## src/rtl/pixel_row_scan.sv

```systemverilog
// Scans a playfield bottom-up through a frame-buffer read port looking for a completely filled row.
// Optional FULL_COUNT_EN: keep scanning past full rows and report how many were found on full_count.
module pixel_row_scan #(
   parameter int COLS = 10,
   parameter int ROWS = 20,
   parameter int CELL = 4,
   parameter int X0   = 0,
   parameter int Y0   = 0
) (
   input  logic       clock,
   input  logic       reset,
   input  logic       go,
   output logic [6:0] rd_x,
   output logic [6:0] rd_y,
   output logic       rd_en,
   input  logic [2:0] rd_colour,
   output logic       busy,
   output logic       done,
   output logic       full_found,
   output logic [4:0] full_row,
`ifdef FULL_COUNT_EN
   output logic [6:0] full_y,
   output logic [4:0] full_count
`else
   output logic [6:0] full_y
`endif
);

   typedef enum logic [1:0] {IDLE, READ, WAIT, DONE} scanState_t;

   scanState_t r_state;
   scanState_t w_nextState;
   logic [4:0] r_row;
   logic [4:0] r_col;
   logic [4:0] w_nextRow;
   logic [4:0] w_nextCol;
   logic       w_setFull;
   logic       w_clearFull;
   logic [6:0] r_rdX;
   logic [6:0] r_rdY;
   logic       r_fullFound;
   logic [4:0] r_fullRow;
   logic [6:0] r_fullY;
`ifdef FULL_COUNT_EN
   logic [4:0] r_fullCount;
`endif

   always_ff @(posedge clock or posedge reset) begin
      if (reset) begin
         r_state <= IDLE;
      end else begin
         r_state <= w_nextState;
      end
   end

   always_comb begin
      w_nextState = r_state;
      w_nextRow   = r_row;
      w_nextCol   = r_col;
      w_setFull   = 1'b0;
      w_clearFull = 1'b0;
      case (r_state)
         IDLE: begin
            if (go) begin
               w_nextRow   = 5'(ROWS - 1);
               w_nextCol   = 5'd0;
               w_clearFull = 1'b1;
               w_nextState = READ;
            end
         end
         READ: w_nextState = WAIT;
         WAIT: begin
            if (rd_colour != 3'b000) begin
               if (r_col != 5'(COLS - 1)) begin
                  w_nextCol   = r_col + 5'd1;
                  w_nextState = READ;
               end else begin
                  w_setFull = 1'b1;
`ifdef FULL_COUNT_EN
                  if (r_row != 5'd0) begin
                     w_nextRow   = r_row - 5'd1;
                     w_nextCol   = 5'd0;
                     w_nextState = READ;
                  end else begin
                     w_nextState = DONE;
                  end
`else
                  w_nextState = DONE;
`endif
               end
            end else if (r_row != 5'd0) begin
               w_nextRow   = r_row - 5'd1;
               w_nextCol   = 5'd0;
               w_nextState = READ;
            end else begin
               w_nextState = DONE;
            end
         end
         DONE: w_nextState = IDLE;
         default: w_nextState = IDLE;
      endcase
   end

   // Addresses are computed on entry to READ so they are stable for the whole read cycle and held afterwards.
   always_ff @(posedge clock or posedge reset) begin
      if (reset) begin
         r_row       <= 5'd0;
         r_col       <= 5'd0;
         r_rdX       <= 7'd0;
         r_rdY       <= 7'd0;
         r_fullFound <= 1'b0;
         r_fullRow   <= 5'd0;
         r_fullY     <= 7'd0;
`ifdef FULL_COUNT_EN
         r_fullCount <= 5'd0;
`endif
      end else begin
         r_row <= w_nextRow;
         r_col <= w_nextCol;
         if (w_nextState == READ) begin
            r_rdX <= 7'(X0) + 7'(w_nextCol) * 7'(CELL);
            r_rdY <= 7'(Y0) + 7'(w_nextRow) * 7'(CELL);
         end
         if (w_clearFull) begin
            r_fullFound <= 1'b0;
            r_fullRow   <= 5'd0;
            r_fullY     <= 7'd0;
`ifdef FULL_COUNT_EN
            r_fullCount <= 5'd0;
`endif
         end else if (w_setFull) begin
            // Scanning runs bottom-up, so the first full row seen is the bottom-most one.
            if (!r_fullFound) begin
               r_fullFound <= 1'b1;
               r_fullRow   <= r_row;
               r_fullY     <= 7'(Y0) + 7'(r_row) * 7'(CELL);
            end
`ifdef FULL_COUNT_EN
            r_fullCount <= r_fullCount + 5'd1;
`endif
         end
      end
   end

   assign rd_x       = r_rdX;
   assign rd_y       = r_rdY;
   assign rd_en      = (r_state == READ);
   assign busy       = (r_state != IDLE);
   assign done       = (r_state == DONE);
   assign full_found = r_fullFound;
   assign full_row   = r_fullRow;
   assign full_y     = r_fullY;
`ifdef FULL_COUNT_EN
   assign full_count = r_fullCount;
`endif

endmodule

```

## config.mk

```make
export PLATFORM = ihp-sg13g2
export DESIGN_NAME = pixel_row_scan
export DESIGN_NICKNAME = d
export VERILOG_FILES = /design/src/rtl/pixel_row_scan.sv
export SDC_FILE = /design/constraint.sdc
export NUM_CORES = 1
export LEC_CHECK = 0
export BUFFER_PORTS_ARGS = -buffer_cell sg13g2_buf_2
export CAP_MARGIN = 20
export CORE_ASPECT_RATIO = 0.75
export CORE_UTILIZATION = 43
export DETAILED_ROUTE_END_ITERATION = 8
export GPL_ROUTABILITY_DRIVEN = 1
export GPL_TIMING_DRIVEN = 1
export PLACE_DENSITY = 0.66
export SETUP_SLACK_MARGIN = 0.3
export SYNTH_ARGS = -nofsm -noshare
export SYNTH_HDL_FRONTEND = slang
export SYNTH_SLANG_ARGS = --single-unit
```

## constraint.sdc

```tcl
create_clock -name clock -period 1.3 [get_ports clock]
set_input_delay 0.13 -clock clock [delete_from_list [all_inputs] [get_ports clock]]
set_output_delay 0.13 -clock clock [all_outputs]
set_load 0.005 [all_outputs]
```

## ihp-sg13g2_excerpts/config.mk

```make
# Excerpt of ihp-sg13g2/config.mk
# A value set with ?= is a default, which the design's own settings replace.
export DONT_USE_CELLS += \
sg13g2_lgcp_1 \
sg13g2_sighold \
sg13g2_slgcp_1 \
sg13g2_dfrbp_2
export CORE_MARGIN ?= 17.5
export PLACE_DENSITY ?= 0.65
export MIN_ROUTING_LAYER    ?= Metal2
export MAX_ROUTING_LAYER    ?= Metal5
```

## ihp-sg13g2_excerpts/tech.lef

```lef
# Excerpt of ihp-sg13g2/lef/sg13g2_tech.lef
LAYER Metal1
  TYPE ROUTING ;
  DIRECTION HORIZONTAL ;
  PITCH 0.42 ;
  WIDTH 0.16 ;
END Metal1
LAYER Metal2
  TYPE ROUTING ;
  DIRECTION VERTICAL ;
  PITCH 0.48 ;
  WIDTH 0.20 ;
END Metal2
LAYER Metal3
  TYPE ROUTING ;
  DIRECTION HORIZONTAL ;
  PITCH 0.42 ;
  WIDTH 0.20 ;
END Metal3
LAYER Metal4
  TYPE ROUTING ;
  DIRECTION VERTICAL ;
  PITCH 0.48 ;
  WIDTH 0.20 ;
END Metal4
LAYER Metal5
  TYPE ROUTING ;
  DIRECTION HORIZONTAL ;
  PITCH 0.42 ;
  WIDTH 0.20 ;
END Metal5
# Excerpt of ihp-sg13g2/lef/sg13g2_stdcell.lef
SITE CoreSite
  CLASS CORE ;
  SIZE 0.48 BY 3.78 ;
END CoreSite
```

## ihp-sg13g2_excerpts/setRC.tcl

```tcl
# Excerpt of ihp-sg13g2/setRC.tcl
# kohm/um and pF/um, for estimates until the routed wires are extracted.
set_layer_rc -layer Metal2 -resistance 2.53519E-03 -capacitance 1.69121E-04
set_layer_rc -layer Metal3 -resistance 1.54329E-03 -capacitance 1.82832E-04
set_layer_rc -layer Metal4 -resistance 6.31424E-04 -capacitance 1.66454E-04
set_layer_rc -layer Metal5 -resistance 6.84051E-04 -capacitance 8.57431E-05
set_wire_rc -signal -resistance 2.07259E-03 -capacitance 1.73072E-04
set_wire_rc -clock -resistance 2.48603E-03 -capacitance 1.44812E-04
```

## ihp-sg13g2_excerpts/cells.lib

```liberty
/* An excerpt, not the whole library; the values are those that the flow read. Cells: for some kinds
   of gate, the type with the most total area after synthesis (run 1). Some cells of the worst setup
   path after layout (run 1) are included. Some of that path's arcs have their delay table, with
   only the index points near the path's slews and loads. Of an arc's conditions, only those that
   set its delay on the path are kept. Everything else is left out. */
/* ihp-sg13g2/lib/sg13g2_stdcell_typ_1p20V_25C.lib */
library (sg13g2_stdcell_typ_1p20V_25C) {
  delay_model : table_lookup;
  capacitive_load_unit (1,pf);
  leakage_power_unit : "1pW";
  time_unit : "1ns";
  voltage_unit : "1V";
  input_threshold_pct_fall : 50;
  input_threshold_pct_rise : 50;
  nom_temperature : 25;
  nom_voltage : 1.2;
  output_threshold_pct_fall : 50;
  output_threshold_pct_rise : 50;
  slew_lower_threshold_pct_fall : 20;
  slew_lower_threshold_pct_rise : 20;
  slew_upper_threshold_pct_fall : 80;
  slew_upper_threshold_pct_rise : 80;
  operating_conditions (sg13g2_stdcell_typ_1p20V_25C) {
    process : 1;
    temperature : 25;
    voltage : 1.2;
  }
  lu_table_template (TIMING_DELAY_7x7ds1) {
    variable_1 : input_net_transition;
    variable_2 : total_output_net_capacitance;
  }
  cell (sg13g2_a22oi_1) {
    area : 10.8486;
    pin (Y) {
      direction : "output";
      function : "!((A1*A2)+(B1*B2))";
      timing () {
        related_pin : "B2";
        timing_sense : negative_unate;
        timing_type : combinational;
        when : "(A1 * !A2)";
        cell_rise (TIMING_DELAY_7x7ds1) {
          index_1 ("0.0966, 0.174");
          index_2 ("0.001, 0.0234, 0.039");
          values ( \
            "0.0767183, 0.216653, 0.307048", \
            "0.0944001, 0.250369, 0.341671" \
          );
        }
      }
    }
    pin (A1) {
      direction : "input";
      capacitance : 0.00310361;
      rise_capacitance : 0.00308057;
      fall_capacitance : 0.00312665;
    }
    pin (A2) {
      direction : "input";
      capacitance : 0.00309569;
      rise_capacitance : 0.00314706;
      fall_capacitance : 0.00304433;
    }
    pin (B1) {
      direction : "input";
      capacitance : 0.00303787;
      rise_capacitance : 0.00317505;
      fall_capacitance : 0.0029007;
    }
    pin (B2) {
      direction : "input";
      capacitance : 0.00301539;
      rise_capacitance : 0.00307879;
      fall_capacitance : 0.002952;
    }
  }
  cell (sg13g2_buf_8) {
    area : 23.5872;
    pin (X) {
      direction : "output";
      function : "A";
      timing () {
        related_pin : "A";
        timing_sense : positive_unate;
        timing_type : combinational;
        cell_rise (TIMING_DELAY_7x7ds1) {
          index_1 ("0.0966, 0.174");
          index_2 ("0.001, 0.1872, 0.312");
          values ( \
            "0.0936785, 0.167695, 0.211413", \
            "0.118276, 0.194256, 0.23788" \
          );
        }
      }
    }
    pin (A) {
      direction : "input";
      capacitance : 0.00856578;
      rise_capacitance : 0.00870885;
      fall_capacitance : 0.00842272;
    }
  }
  cell (sg13g2_dfrbpq_1) {
    area : 48.9888;
    cell_leakage_power : 510.516;
    pin (Q) {
      direction : "output";
      function : "IQ";
    }
    pin (CLK) {
      direction : "input";
      capacitance : 0.00276968;
      rise_capacitance : 0.00296935;
      fall_capacitance : 0.00253673;
    }
    pin (D) {
      direction : "input";
      capacitance : 0.00141962;
      rise_capacitance : 0.00140953;
      fall_capacitance : 0.00142972;
    }
    pin (RESET_B) {
      direction : "input";
      capacitance : 0.00508666;
      rise_capacitance : 0.00509659;
      fall_capacitance : 0.00507838;
    }
    ff (IQ,IQN) {
      clear : "RESET_B'";
      clocked_on : "CLK";
      next_state : "D";
    }
  }
  cell (sg13g2_mux2_1) {
    area : 18.144;
    cell_leakage_power : 246.339;
    pin (X) {
      direction : "output";
      function : "(!S*A0)+(S*A1)";
      timing () {
        related_pin : "S";
        timing_sense : negative_unate;
        timing_type : combinational;
        when : "(A0 * !A1)";
        cell_fall (TIMING_DELAY_7x7ds1) {
          index_1 ("0.0186, 0.0966");
          index_2 ("0.001, 0.0234");
          values ( \
            "0.138607, 0.204684", \
            "0.171992, 0.237997" \
          );
        }
      }
    }
    pin (A0) {
      direction : "input";
      capacitance : 0.00278055;
      rise_capacitance : 0.00282301;
      fall_capacitance : 0.00273808;
    }
    pin (A1) {
      direction : "input";
      capacitance : 0.00288461;
      rise_capacitance : 0.0029269;
      fall_capacitance : 0.00284232;
    }
    pin (S) {
      direction : "input";
      capacitance : 0.00505031;
      rise_capacitance : 0.00509659;
      fall_capacitance : 0.00500403;
    }
  }
  cell (sg13g2_nor4_2) {
    area : 21.7728;
    pin (Y) {
      direction : "output";
      function : "!(A+B+C+D)";
      timing () {
        related_pin : "A";
        timing_sense : negative_unate;
        timing_type : combinational;
        cell_rise (TIMING_DELAY_7x7ds1) {
          index_1 ("0.0186, 0.0966");
          index_2 ("0.001, 0.0468");
          values ( \
            "0.111204, 0.386114", \
            "0.13666, 0.41212" \
          );
        }
      }
    }
    pin (A) {
      direction : "input";
      capacitance : 0.00575888;
      rise_capacitance : 0.00569235;
      fall_capacitance : 0.0058254;
    }
    pin (B) {
      direction : "input";
      capacitance : 0.00571716;
      rise_capacitance : 0.00569981;
      fall_capacitance : 0.0057345;
    }
    pin (C) {
      direction : "input";
      capacitance : 0.00567206;
      rise_capacitance : 0.00570015;
      fall_capacitance : 0.00564397;
    }
    pin (D) {
      direction : "input";
      capacitance : 0.00553397;
      rise_capacitance : 0.00571868;
      fall_capacitance : 0.00534926;
    }
  }
  cell (sg13g2_o21ai_1) {
    area : 9.072;
    cell_leakage_power : 126.64;
    pin (Y) {
      direction : "output";
      function : "!((A1+A2)*B1)";
    }
    pin (A1) {
      direction : "input";
      capacitance : 0.00337155;
      rise_capacitance : 0.00346418;
      fall_capacitance : 0.00327892;
    }
    pin (A2) {
      direction : "input";
      capacitance : 0.0033406;
      rise_capacitance : 0.00352754;
      fall_capacitance : 0.00315366;
    }
    pin (B1) {
      direction : "input";
      capacitance : 0.00320963;
      rise_capacitance : 0.00329962;
      fall_capacitance : 0.00311964;
    }
  }
}
```

=== Cells and area after synthesis (run 1), for the excerpt's cell types ===
{| class="wikitable"
|+ Cells by type
! cell !! number !! total area (µm²)
|-
| dfrbpq_1 || 28 || 1371.7
|-
| o21ai_1 || 17 || 154.2
|-
| mux2_1 || 8 || 145.2
|-
| a22oi_1 || 6 || 65.1
|-
| buf_8 || 1 || 23.6
|-
| nor4_2 || 1 || 21.8
|-
| types not in the excerpt (22) || 100 || 878.2
|-
| total || 161 || 2659.7
|}

=== Cell delays on the worst setup path of the routed design (run 1) ===
With extracted wires. A load is pins plus wire; the timer also models wire resistance, so a delay can differ from the table's value at that load.

* Path kind: register to register
* Launch clock arrival: 0.1986 ns

{| class="wikitable"
|+ Arc by arc
! cell !! timing arc !! edges !! input wire delay (ns) !! input slew (ns) !! load capacitance (pF) !! cell delay (ns)
|-
| dfrbpq_2 || CLK to Q || rise to fall || 0.0000 || 0.0492 || 0.0114 || 0.1957
|-
| nor4_2 || A to Y || fall to rise || 0.0001 || 0.0310 || 0.0203 || 0.2311
|-
| a21oi_2 || A1 to Y || rise to fall || 0.0002 || 0.2221 || 0.0194 || 0.1452
|-
| a22oi_1 || B2 to Y || fall to rise || 0.0002 || 0.1035 || 0.0103 || 0.1372
|-
| buf_8 || A to X || rise to rise || 0.0001 || 0.1412 || 0.0526 || 0.1284
|-
| mux2_1 || S to X || rise to fall || 0.0005 || 0.0426 || 0.0023 || 0.1526
|}

* Arrival: 1.1902 ns
* Data required time: 1.3862 ns
* Path slack: 0.1960 ns

==> results.tsv, run 1 <==
stage	metric	value	unit
status	status	complete, no violations	
logic_synthesis	ys.flop_type	dfrbpq_1	
clocking	clkLatencyLatePin	0.20	ns
die	fp.dieW	126	um
clocking	cts_made_buffers	5	
flow_run	cap_violations	0	
logic_synthesis	avgSynthCellArea	16.5	sq um
sta	fmax	906	MHz
worst_setup_path	r2r_slack	0.20	ns
die	tapCellCount	0	
finish	regArea	0.00139	sq mm
finish	fillCellCount	335	
drt	num_vias	1341	
drt	routed_wirelength	5660	um
finish	final_cell_area	0.00335	sq mm
global_route	grt_max_degree	9	
logic_synthesis	yosys.area.top_type	dfrbpq_1	
logic_synthesis	ys_seq_elements	28	
logic_synthesis	synth_top_area_share	51.6	%
sta	tns	0	ns
placement	dpl_cell_area	0.00301	sq mm
drt	routed_via_density	5.88	
drt	dr.first_iter.drc_count	62	
clocking	max-clock-path-buffers	2	
logic_synthesis	synthTopCellsByCount	dfrbpq_1, nand2_1, o21ai_1	
drt	drc	0	
finish	diodes	0	
die	initial_core_util	45.9	%
worst_setup_path	worst_setup_path_end_kind	register	
clocking	clk_pin_slew	0.05	ns
finish	fin_nets	233	
worst_setup_path	cp_max_fo	8	
logic_synthesis	yosysMostFrequentCell	dfrbpq_1	
die	die-area	0.0130	sq mm
pwr	leakage	168	nW
finish	drive_above_1_share	30.3	%
drt	wl_metal4	129	um
logic_synthesis	synth_area_leaders	dfrbpq_1, o21ai_1, mux2_1	
logic_synthesis	synthesis.area	0.00266	sq mm
drt	route.metal3.wl	2610	um
global_route	grt-ovfl-total	0	
clocking	clock_sinks	28	
min_path	hp-class	input pin to register	
sta	rsz0062_at_grt	true	
drt	routed.top_layer	Metal5	
die	ios	36	
sta	fin_crit_sh	84.9	%
clocking	cts_tree	built	
global_route	grt_pass1_vias	1360	
placement	place_congestion	0.499	
die	row_count	17	
clocking	cts_hold_buf	0	
sta	finalHoldViolCount	0	
drt	antenna_left	0	
clocking	root_buffer	buf_4	
clocking	cts.htree.levels	2	
sta	relSlewSlack	91.1	%
die	fp.dieH	103	um
sta	fin_skew	0.00338	ns
sta	hold_ws	0.154	ns
worst_setup_path	critPathRequiredTime	1.39	ns
pwr	p_per_area	753	mW/mm^2
sta	tightest_slew	0.222	ns
global_route	grt_usage	6.17	%
logic_synthesis	ys_warn_count	1	
placement	hpwl	4140	um
worst_setup_path	crit_type	register to register	
worst_setup_path	arrival	1.19	ns
drt	metal2Wirelength	2920	um
sta	setup_viol	0	
global_route	grt_antenna_before_repair	0	
sta	finalCriticalPeriod	1.10	ns
sta	drv_fanout	0	
worst_setup_path	start_kind	register	
logic_synthesis	seq_area_frac_synth	51.6	%
die	core_area	0.00580	sq mm
pwr	irDropWorstVdd	9890	uV
global_route	grt_pass1_wl	8800	um
drt	wl_per_cell	24.8	um
finish	multi_input_area	0.00117	sq mm
drt	first_pass_iters	4	
sta	slew_viol_final	0	
finish	area_growth	25.8	%
placement	port_buffers	29	
logic_synthesis	syn-instance-count	161	
logic_synthesis	ys_types	28	
[worst max-delay path, stage by stage, from the launching register on]
cell,delay [ns]
dfrbpq_2,0.20
nor4_2,0.23
a21oi_2,0.15
a22oi_1,0.14
buf_8,0.13
mux2_1,0.15
[cells by family (layout without fill, tap and decap cells)]
logic type | after synthesis | count (layout) | share of synthesized area [%]
multiplexers | 8 | 8 | 5.46
buffers and inverters | 22 | 84 | 6.34
flip-flops | 28 | 28 | 51.6
XOR/XNOR | 1 | 1 | 0.546
other | 1 | 6 | 0.273
AND/OR/NAND/NOR | 68 | 68 | 23.5
AO/OA/AOI/OAI | 33 | 33 | 12.3
[stage by stage]
stage               total power, mW  setup slack [ns]  util, %  instances
global route                   2.64             0.139     57.7        228
detailed placement             2.03            0.0602     51.9        200
CTS                            2.43             0.205     55.4        216
finish                         2.52             0.196     57.7        228
global placement               2.02             0.138     51.9        200
floorplan                      1.82             0.265        -        166
[sequential cells by signal (all words and copies together), names as in the netlist]
name / count
rd_x: 5
full_found: 1
r_row: 5
r_col: 5
r_state: 2
full_y: 5
rd_y: 5
[metal layers]
metal	GRT usage, %	vias up
Metal5	0	-
Metal4	0	2
Metal3	10.6	24
Metal2	14.5	615
Metal1	-	700
[placed cells by master, fill, tap and decap left out, types with 5 or more instances in the layout]
master,count
nor2_1,8
nand3_1,5
a22oi_1,6
nand2_1,13
buf_2,32
nand2b_1,6
mux2_1,8
dfrbpq_2,10
buf_1,36
dfrbpq_1,18
tielo,6
buf_4,5
nand2_2,8
inv_1,8
a21o_1,5
o21ai_1,17
[report_power, final]
part / switching (mW) / total (mW) / internal (mW)
sequential: 0.0818 / 1.43 / 1.35
clock: 0.183 / 0.351 / 0.168
combinational: 0.383 / 0.739 / 0.356
[path summary, 6_finish.rpt]
path,startpoint,endpoint,cells after the start
min,go,full_y[4]$_DFFE_PP0P_,2
max,r_row[3]$_DFF_PP0_,rd_x[3]$_DFFE_PP0P_,5
min in group asynchronous,reset,full_y[6]$_DFFE_PP0P_,2
min reg2reg,rd_x[5]$_DFFE_PP0P_,rd_x[5]$_DFFE_PP0P_,2
max reg2reg,r_row[3]$_DFF_PP0_,rd_x[3]$_DFFE_PP0P_,5
max in group asynchronous,reset,rd_x[4]$_DFFE_PP0P_,4
[final cells by class]
class	count	area share, %
multi-input cells	110	35.1
flip-flops and latches	28	41.5
repair buffers	68	18.0
tie cells	6	1.30
inverters	8	1.30
clock buffers	8	2.82
[what timing repair did]
item	in CTS	in global routing
setup buffers	8	12
resized for setup	9	13
setup endpoints to repair	21	24
pin swaps	9	13
Note: power is estimated with default switching activity, not from simulation.
==> run 2: changes to the inputs <==
--- a/config.mk
+++ b/config.mk
@@ -12,7 +12,7 @@
 export DETAILED_ROUTE_END_ITERATION = 8
 export GPL_ROUTABILITY_DRIVEN = 1
 export GPL_TIMING_DRIVEN = 1
-export PLACE_DENSITY = 0.66
+export PLACE_DENSITY = 0.69
 export SETUP_SLACK_MARGIN = 0.3
 export SYNTH_ARGS = -nofsm -noshare
 export SYNTH_HDL_FRONTEND = slang
==> constraint.sdc (replaced) <==
create_clock -name clock -period 1 [get_ports clock]
set_input_delay 0.1 -clock clock [delete_from_list [all_inputs] [get_ports clock]]
set_output_delay 0.1 -clock clock [all_outputs]
set_load 0.005 [all_outputs]
==> run 2 against run 1 <==
- the flow now finishes with violations (negative setup slack)
- first-iteration DRC count grew 9.7%
- global-route usage grew 0.35 points
- hold slack lost 0.028 ns
- sequential power grew 28%
- critical path depth is the same
- wire length grew 7.4%
- via count grew 8.5%
- count of clock-buffer cells in the layout is the same
- critical path type unchanged
- largest power group unchanged
==> results.tsv, run 2 (same netlist as run 1, synthesis figures left out) <==
stage	metric	value	unit	change
status	status	finished with violations		
status	violations	negative setup slack		
worst_setup_path	crit_slowest_cell	dfrbpq_2		
worst_setup_path	critPathRequiredTime	1.08	ns	-0.31 ns
sta	fmax	912	MHz	+0.68%
clocking	clkLatencyLatePin	0.20	ns	about the same
drt	antenna_left	0		unchanged
drt	routed_via_density	5.73		-2.6%
sta	rsz0062_at_grt	true		
global_route	grt_usage	6.51	%	+0.35 points
sta	finalHoldViolCount	0		unchanged
global_route	grt-ovfl-total	0		unchanged
flow_run	cap_violations	0		unchanged
finish	final_common_cell	buf_1		
clocking	clk_pin_slew	0.05	ns	about the same
sta	fin_skew	0.00484	ns	+0.00146 ns
placement	hpwl	4420	um	+6.7%
clocking	cts.htree.levels	2		unchanged
drt	dr.first_iter.drc_count	68		+9.7%
worst_setup_path	cp_max_fo	8		unchanged
die	initial_core_util	45.9	%	unchanged
sta	fin_crit_sh	110	%	+25 points
die	fp.dieH	103	um	unchanged
sta	slew_viol_final	0		unchanged
global_route	grt_pass1_wl	9440	um	+7.3%
clocking	clock_sinks	28		unchanged
sta	setup_viol	16		+16
worst_setup_path	arrival	1.18	ns	about the same
placement	port_buffers	29		unchanged
worst_setup_path	critPathTopFamily	simple AND/OR/NAND/NOR gates		
clocking	max-clock-path-buffers	2		unchanged
drt	metal2Wirelength	3020	um	+3.3%
pwr	p_per_area	951	mW/mm^2	+26%
drt	wl_per_cell	23.9	um	-3.6%
clocking	cts_made_buffers	5		unchanged
worst_setup_path	start_kind	register		
die	fp.dieW	126	um	unchanged
min_path	hp-class	input pin to register		
clocking	cts_hold_buf	0		unchanged
placement	place_congestion	0.513		+3.0%
finish	final_cells	254		+11%
drt	num_vias	1455		+8.5%
worst_setup_path	crit_chain	nor2b_2 -> nand4_1 -> a22oi_1 -> buf_8 -> mux2_1		
worst_setup_path	crit_buf_inv	1		unchanged
drt	routed_wirelength	6080	um	+7.4%
drt	first_pass_iters	4		unchanged
global_route	grt_antenna_before_repair	0		unchanged
drt	route.metal3.wl	2810	um	+7.6%
die	row_count	17		unchanged
sta	tns	-0.916	ns	-0.916 ns
die	ios	36		unchanged
die	die-area	0.0130	sq mm	unchanged
die	tapCellCount	0		unchanged
placement	place_inst	228		+14%
global_route	grt_pass1_vias	1483		+9.0%
sta	drv_fanout	0		unchanged
worst_setup_path	crit_type	register to register		
finish	fin_nets	259		+11%
sta	finalCriticalPeriod	1.10	ns	-0.00750 ns
sta	relSlewSlack	90.8	%	-0.31 points
finish	diodes	0		unchanged
pwr	irDropWorstVdd	9460	uV	-4.4%
worst_setup_path	worst_setup_path_end_kind	register		
drt	drc	0		unchanged
clocking	cts_tree	built		
global_route	grt_max_degree	9		unchanged
drt	wl_metal4	254	um	+97%
finish	area_growth	37.9	%	
die	core_area	0.00580	sq mm	unchanged
sta	tightest_slew	0.230	ns	+0.00769 ns
finish	drive_above_1_share	35.4	%	+5.2 points
clocking	root_buffer	buf_4		
worst_setup_path	cp_slowest_stage_delay	0.20	ns	-0.03 ns
placement	dpl_worst_slack	-0.0858	ns	-0.146 ns
pwr	leakage	156	nW	-7.1%
finish	most-common-layout-cells	buf_1, buf_2, dfrbpq_1		
sta	final.setup.worst_slack	-0.0965	ns	-0.292 ns
[run 2: path summary, 6_finish.rpt]
check / from / end / slack [ns] / cells past startpoint
min: go / full_y[4]$_DFFE_PP0P_ / 0.13 / 2
min reg2reg: rd_x[5]$_DFFE_PP0P_ / rd_x[5]$_DFFE_PP0P_ / 0.30 / 2
max in group asynchronous: reset / rd_y[6]$_DFFE_PP0P_ / 0.53 / 3
max: r_col[0]$_DFF_PP0_ / rd_x[4]$_DFFE_PP0P_ / -0.1 / 5
min in group asynchronous: reset / rd_y[2]$_DFFE_PP0P_ / 0.17 / 2
max reg2reg: r_col[0]$_DFF_PP0_ / rd_x[4]$_DFFE_PP0P_ / -0.1 / 5
[run 2: worst reg2reg max path, stage delays in order (launching register included)]
cell	delay, ns
dfrbpq_2	0.20
nor2b_2	0.13
nand4_1	0.19
a22oi_1	0.18
buf_8	0.13
mux2_1	0.16
[run 2: cell type report]
cell class	instances	area [sq um]
Fill cell	308	2130
Multi-Input combinational cell	110	1210
Tie cell	6	43.5
Inverter	8	45.4
Sequential cell	28	1390
Clock buffer	8	94.3
Timing Repair Buffer	94	889
[run 2: what timing repair did]
action                     4_1_cts  5_1_grt
cloned                           0        0
hold endpoints to repair         0        0
setup buffers                   11        7
setup endpoints to repair       30       30
resized for setup               25       11
pin swaps                       18       15
[run 2: report_power, final]
| part | internal, mW | switching, mW | total [mW] |
|---|---|---|---|
| registers | 1.75 | 0.0863 | 1.83 |
| clock network | 0.219 | 0.240 | 0.459 |
| logic | 0.628 | 0.569 | 1.20 |
| total | 2.59 | 0.895 | 3.49 |
[run 2: stage by stage]
stage	total power, mW	utilization (%)	hold WS (ns)	instance area, sq um
after floorplan	2.36	-	0.179	2720
after global placement	2.77	56.1	0.273	3250
final	3.49	63.2	0.126	3670
after detailed placement	2.79	56.1	0.280	3250
after CTS	3.40	60.8	0.113	3530
after global routing	3.67	63.2	0.114	3670
[run 2: routing by layer]
layer   GRT usage [%]  part of all wire [%]
Metal3           10.7                    46
Metal4              0                   4.2
Metal5              0                     0
Metal2           15.9                    50
==> run 3: changes to the inputs <==
--- a/config.mk
+++ b/config.mk
@@ -5,9 +5,11 @@
 export SDC_FILE = /design/constraint.sdc
 export NUM_CORES = 1
 export LEC_CHECK = 0
+export ABC_CLOCK_PERIOD_IN_PS = 1000
 export BUFFER_PORTS_ARGS = -buffer_cell sg13g2_buf_2
 export CAP_MARGIN = 20
 export CORE_ASPECT_RATIO = 0.75
+export CORE_MARGIN = 35
 export CORE_UTILIZATION = 43
 export DETAILED_ROUTE_END_ITERATION = 8
 export GPL_ROUTABILITY_DRIVEN = 1
==> run 3 against run 2 <==
- the run still ends with negative setup slack unresolved
- die area rose by 71%
- cell area decreased by 3.7%
- sequential power is essentially flat
- combinational power shrank 4%
- global-route usage shrank 2.6 points
- critical path depth grew 1
- count of clock-buffer cells in the layout unchanged
- sequential share of layout area is 1.3 points higher
- hold slack improved by 0.0083 ns
- clock power is essentially flat
==> results.tsv, run 3 (same netlist as run 1, synthesis figures left out) <==
stage	metric	value	unit	change
clocking	clk_pin_slew	0.06	ns	about the same
placement	place_congestion	0.515		+0.33%
clocking	cts.htree.levels	2		unchanged
drt	first_pass_iters	4		unchanged
clocking	clkLatencyLatePin	0.20	ns	about the same
worst_setup_path	reg2reg_depth	6		+1
status	status	finished with violations		
worst_setup_path	arrival	1.14	ns	-0.04 ns
drt	route.metal3.wl	3320	um	+18%
die	ios	36		unchanged
finish	fillCellCount	318		+3.2%
drt	wl_per_cell	27.8	um	+16%
drt	routed_via_density	5.93		+3.5%
min_path	whs_path_depth	2		unchanged
die	fp.dieH	138	um	+34%
sta	setup_viol	12		-4
drt	dr.first_iter.drc_count	54		-21%
sta	rsz0062_at_grt	true		
sta	finalHoldViolCount	0		unchanged
finish	regArea	0.00138	sq mm	-0.26%
status	violations	negative setup slack		
sta	final.setup.worst_slack	-0.0720	ns	+0.0244 ns
finish	diodes	0		unchanged
finish	drive_above_1_share	32.4	%	-3.1 points
finish	final_common_cell	buf_1		
global_route	grt_antenna_before_repair	0		unchanged
global_route	grt_pass1_vias	1390		-6.3%
drt	antenna_left	0		unchanged
global_route	grt_pass1_wl	9810	um	+4.0%
worst_setup_path	crit_type	register to register		
die	initial_core_util	45.6	%	-0.24 points
clocking	cts_tree	built		
die	fp.dieW	161	um	+28%
die	core_area	0.00583	sq mm	+0.53%
global_route	grt_max_degree	9		unchanged
drt	routed_wirelength	6770	um	+11%
drt	num_vias	1447		-0.55%
sta	relSlewSlack	91.4	%	+0.55 points
placement	port_buffers	29		unchanged
clocking	cts_made_buffers	5		unchanged
finish	area_growth	32.8	%	
sta	fmax	933	MHz	+2.3%
finish	final_cell_area	0.00353	sq mm	-3.7%
sta	drv_fanout	0		unchanged
worst_setup_path	cp_max_fo	3		-5
drt	wl_metal4	404	um	+59%
die	row_count	17		unchanged
finish	most-common-layout-cells	buf_1, buf_2, dfrbpq_1		
finish	multi_input_area	0.00120	sq mm	-0.60%
placement	dpl_cell_area	0.00322	sq mm	-1.0%
sta	hold_ws	0.134	ns	+0.00833 ns
finish	fin_nets	249		-3.9%
global_route	grt-ovfl-total	0		unchanged
pwr	p_per_area	972	mW/mm^2	+2.2%
die	tapCellCount	0		unchanged
placement	hpwl	5490	um	+24%
sta	fin_crit_sh	107	%	-2.4 points
worst_setup_path	start_kind	register		
pwr	leakage	163	nW	+4.7%
sta	tightest_slew	0.216	ns	-0.0138 ns
clocking	max-clock-path-buffers	2		unchanged
flow_run	cap_violations	0		unchanged
sta	tns	-0.603	ns	+0.313 ns
die	die-area	0.0222	sq mm	+71%
drt	metal2Wirelength	3050	um	+0.83%
min_path	hp-class	input pin to register		
clocking	root_buffer	buf_4		
worst_setup_path	worst_setup_path_end_kind	register		
finish	utilization	60.6	%	-2.6 points
sta	fin_skew	0.00788	ns	+0.00304 ns
global_route	grt_usage	3.92	%	-2.6 points
pwr	irDropWorstVdd	7830	uV	-17%
sta	finalCriticalPeriod	1.07	ns	-0.0244 ns
drt	drc	0		unchanged
clocking	clock_sinks	28		unchanged
sta	slew_viol_final	0		unchanged
worst_setup_path	critPathRequiredTime	1.07	ns	about the same
run 3: report_power, final:
group          internal, mW  total [mW]  switching, mW
Sequential             1.74        1.83         0.0847
Combinational         0.570        1.15          0.579
Clock                 0.219       0.456          0.237
Total                  2.53        3.44          0.901
run 3: worst max-delay path, stage by stage, from the launching register on:
cell and delay (ns):
dfrbpq_2 0.20, nor4_2 0.21, buf_1 0.13, a21o_1 0.12
nand2_1 0.06, mux2_1 0.14, o21ai_1 0.08
run 3: layer usage:
| metal | vias to the layer above | share of wire (%) | GRT usage [%] |
|---|---|---|---|
| Metal5 | - | 0 | 0 |
| Metal4 | 0 | 6.0 | 0.0585 |
| Metal3 | 77 | 49 | 7.19 |
| Metal2 | 642 | 45 | 8.56 |
| Metal1 | 728 | - | - |
run 3: path summary, 6_finish.rpt:
check / from / endpoint / slack (ns)
setup / recovery: r_row[0]$_DFF_PP0_ / r_col[3]$_DFF_PP0_ / -0.07
hold / removal: go / full_y[5]$_DFFE_PP0P_ / 0.13
setup reg to reg: r_row[0]$_DFF_PP0_ / r_col[3]$_DFF_PP0_ / -0.07
hold reg to reg: rd_x[5]$_DFFE_PP0P_ / rd_x[5]$_DFFE_PP0P_ / 0.30
max in group asynchronous: reset / r_col[2]$_DFF_PP0_ / 0.55
min in group asynchronous: reset / rd_y[2]$_DFFE_PP0P_ / 0.16
run 3: metrics by stage:
step / instances / total power, mW / worst slack [ns]
after floorplan: 166 / 2.36 / -0.0349
after global placement: 224 / 2.79 / -0.0306
after detailed placement: 224 / 2.82 / -0.0509
after CTS: 234 / 3.31 / -0.0538
after global routing: 244 / 3.58 / -0.128
final: 244 / 3.44 / -0.0720
run 3: layout make-up:
cell class	count	share of cell area (%)
flip-flops and latches	28	39.1
multi-input cells	110	34.0
repair buffers	84	21.7
clock buffers	8	2.67
inverters	8	1.28
tie cells	6	1.23
run 3: what timing repair did:
item,CTS,global route
pin swaps,6,10
setup buffers,2,10
hold buffers,0,0
gates resized for setup,10,17
setup endpoints to repair,30,30
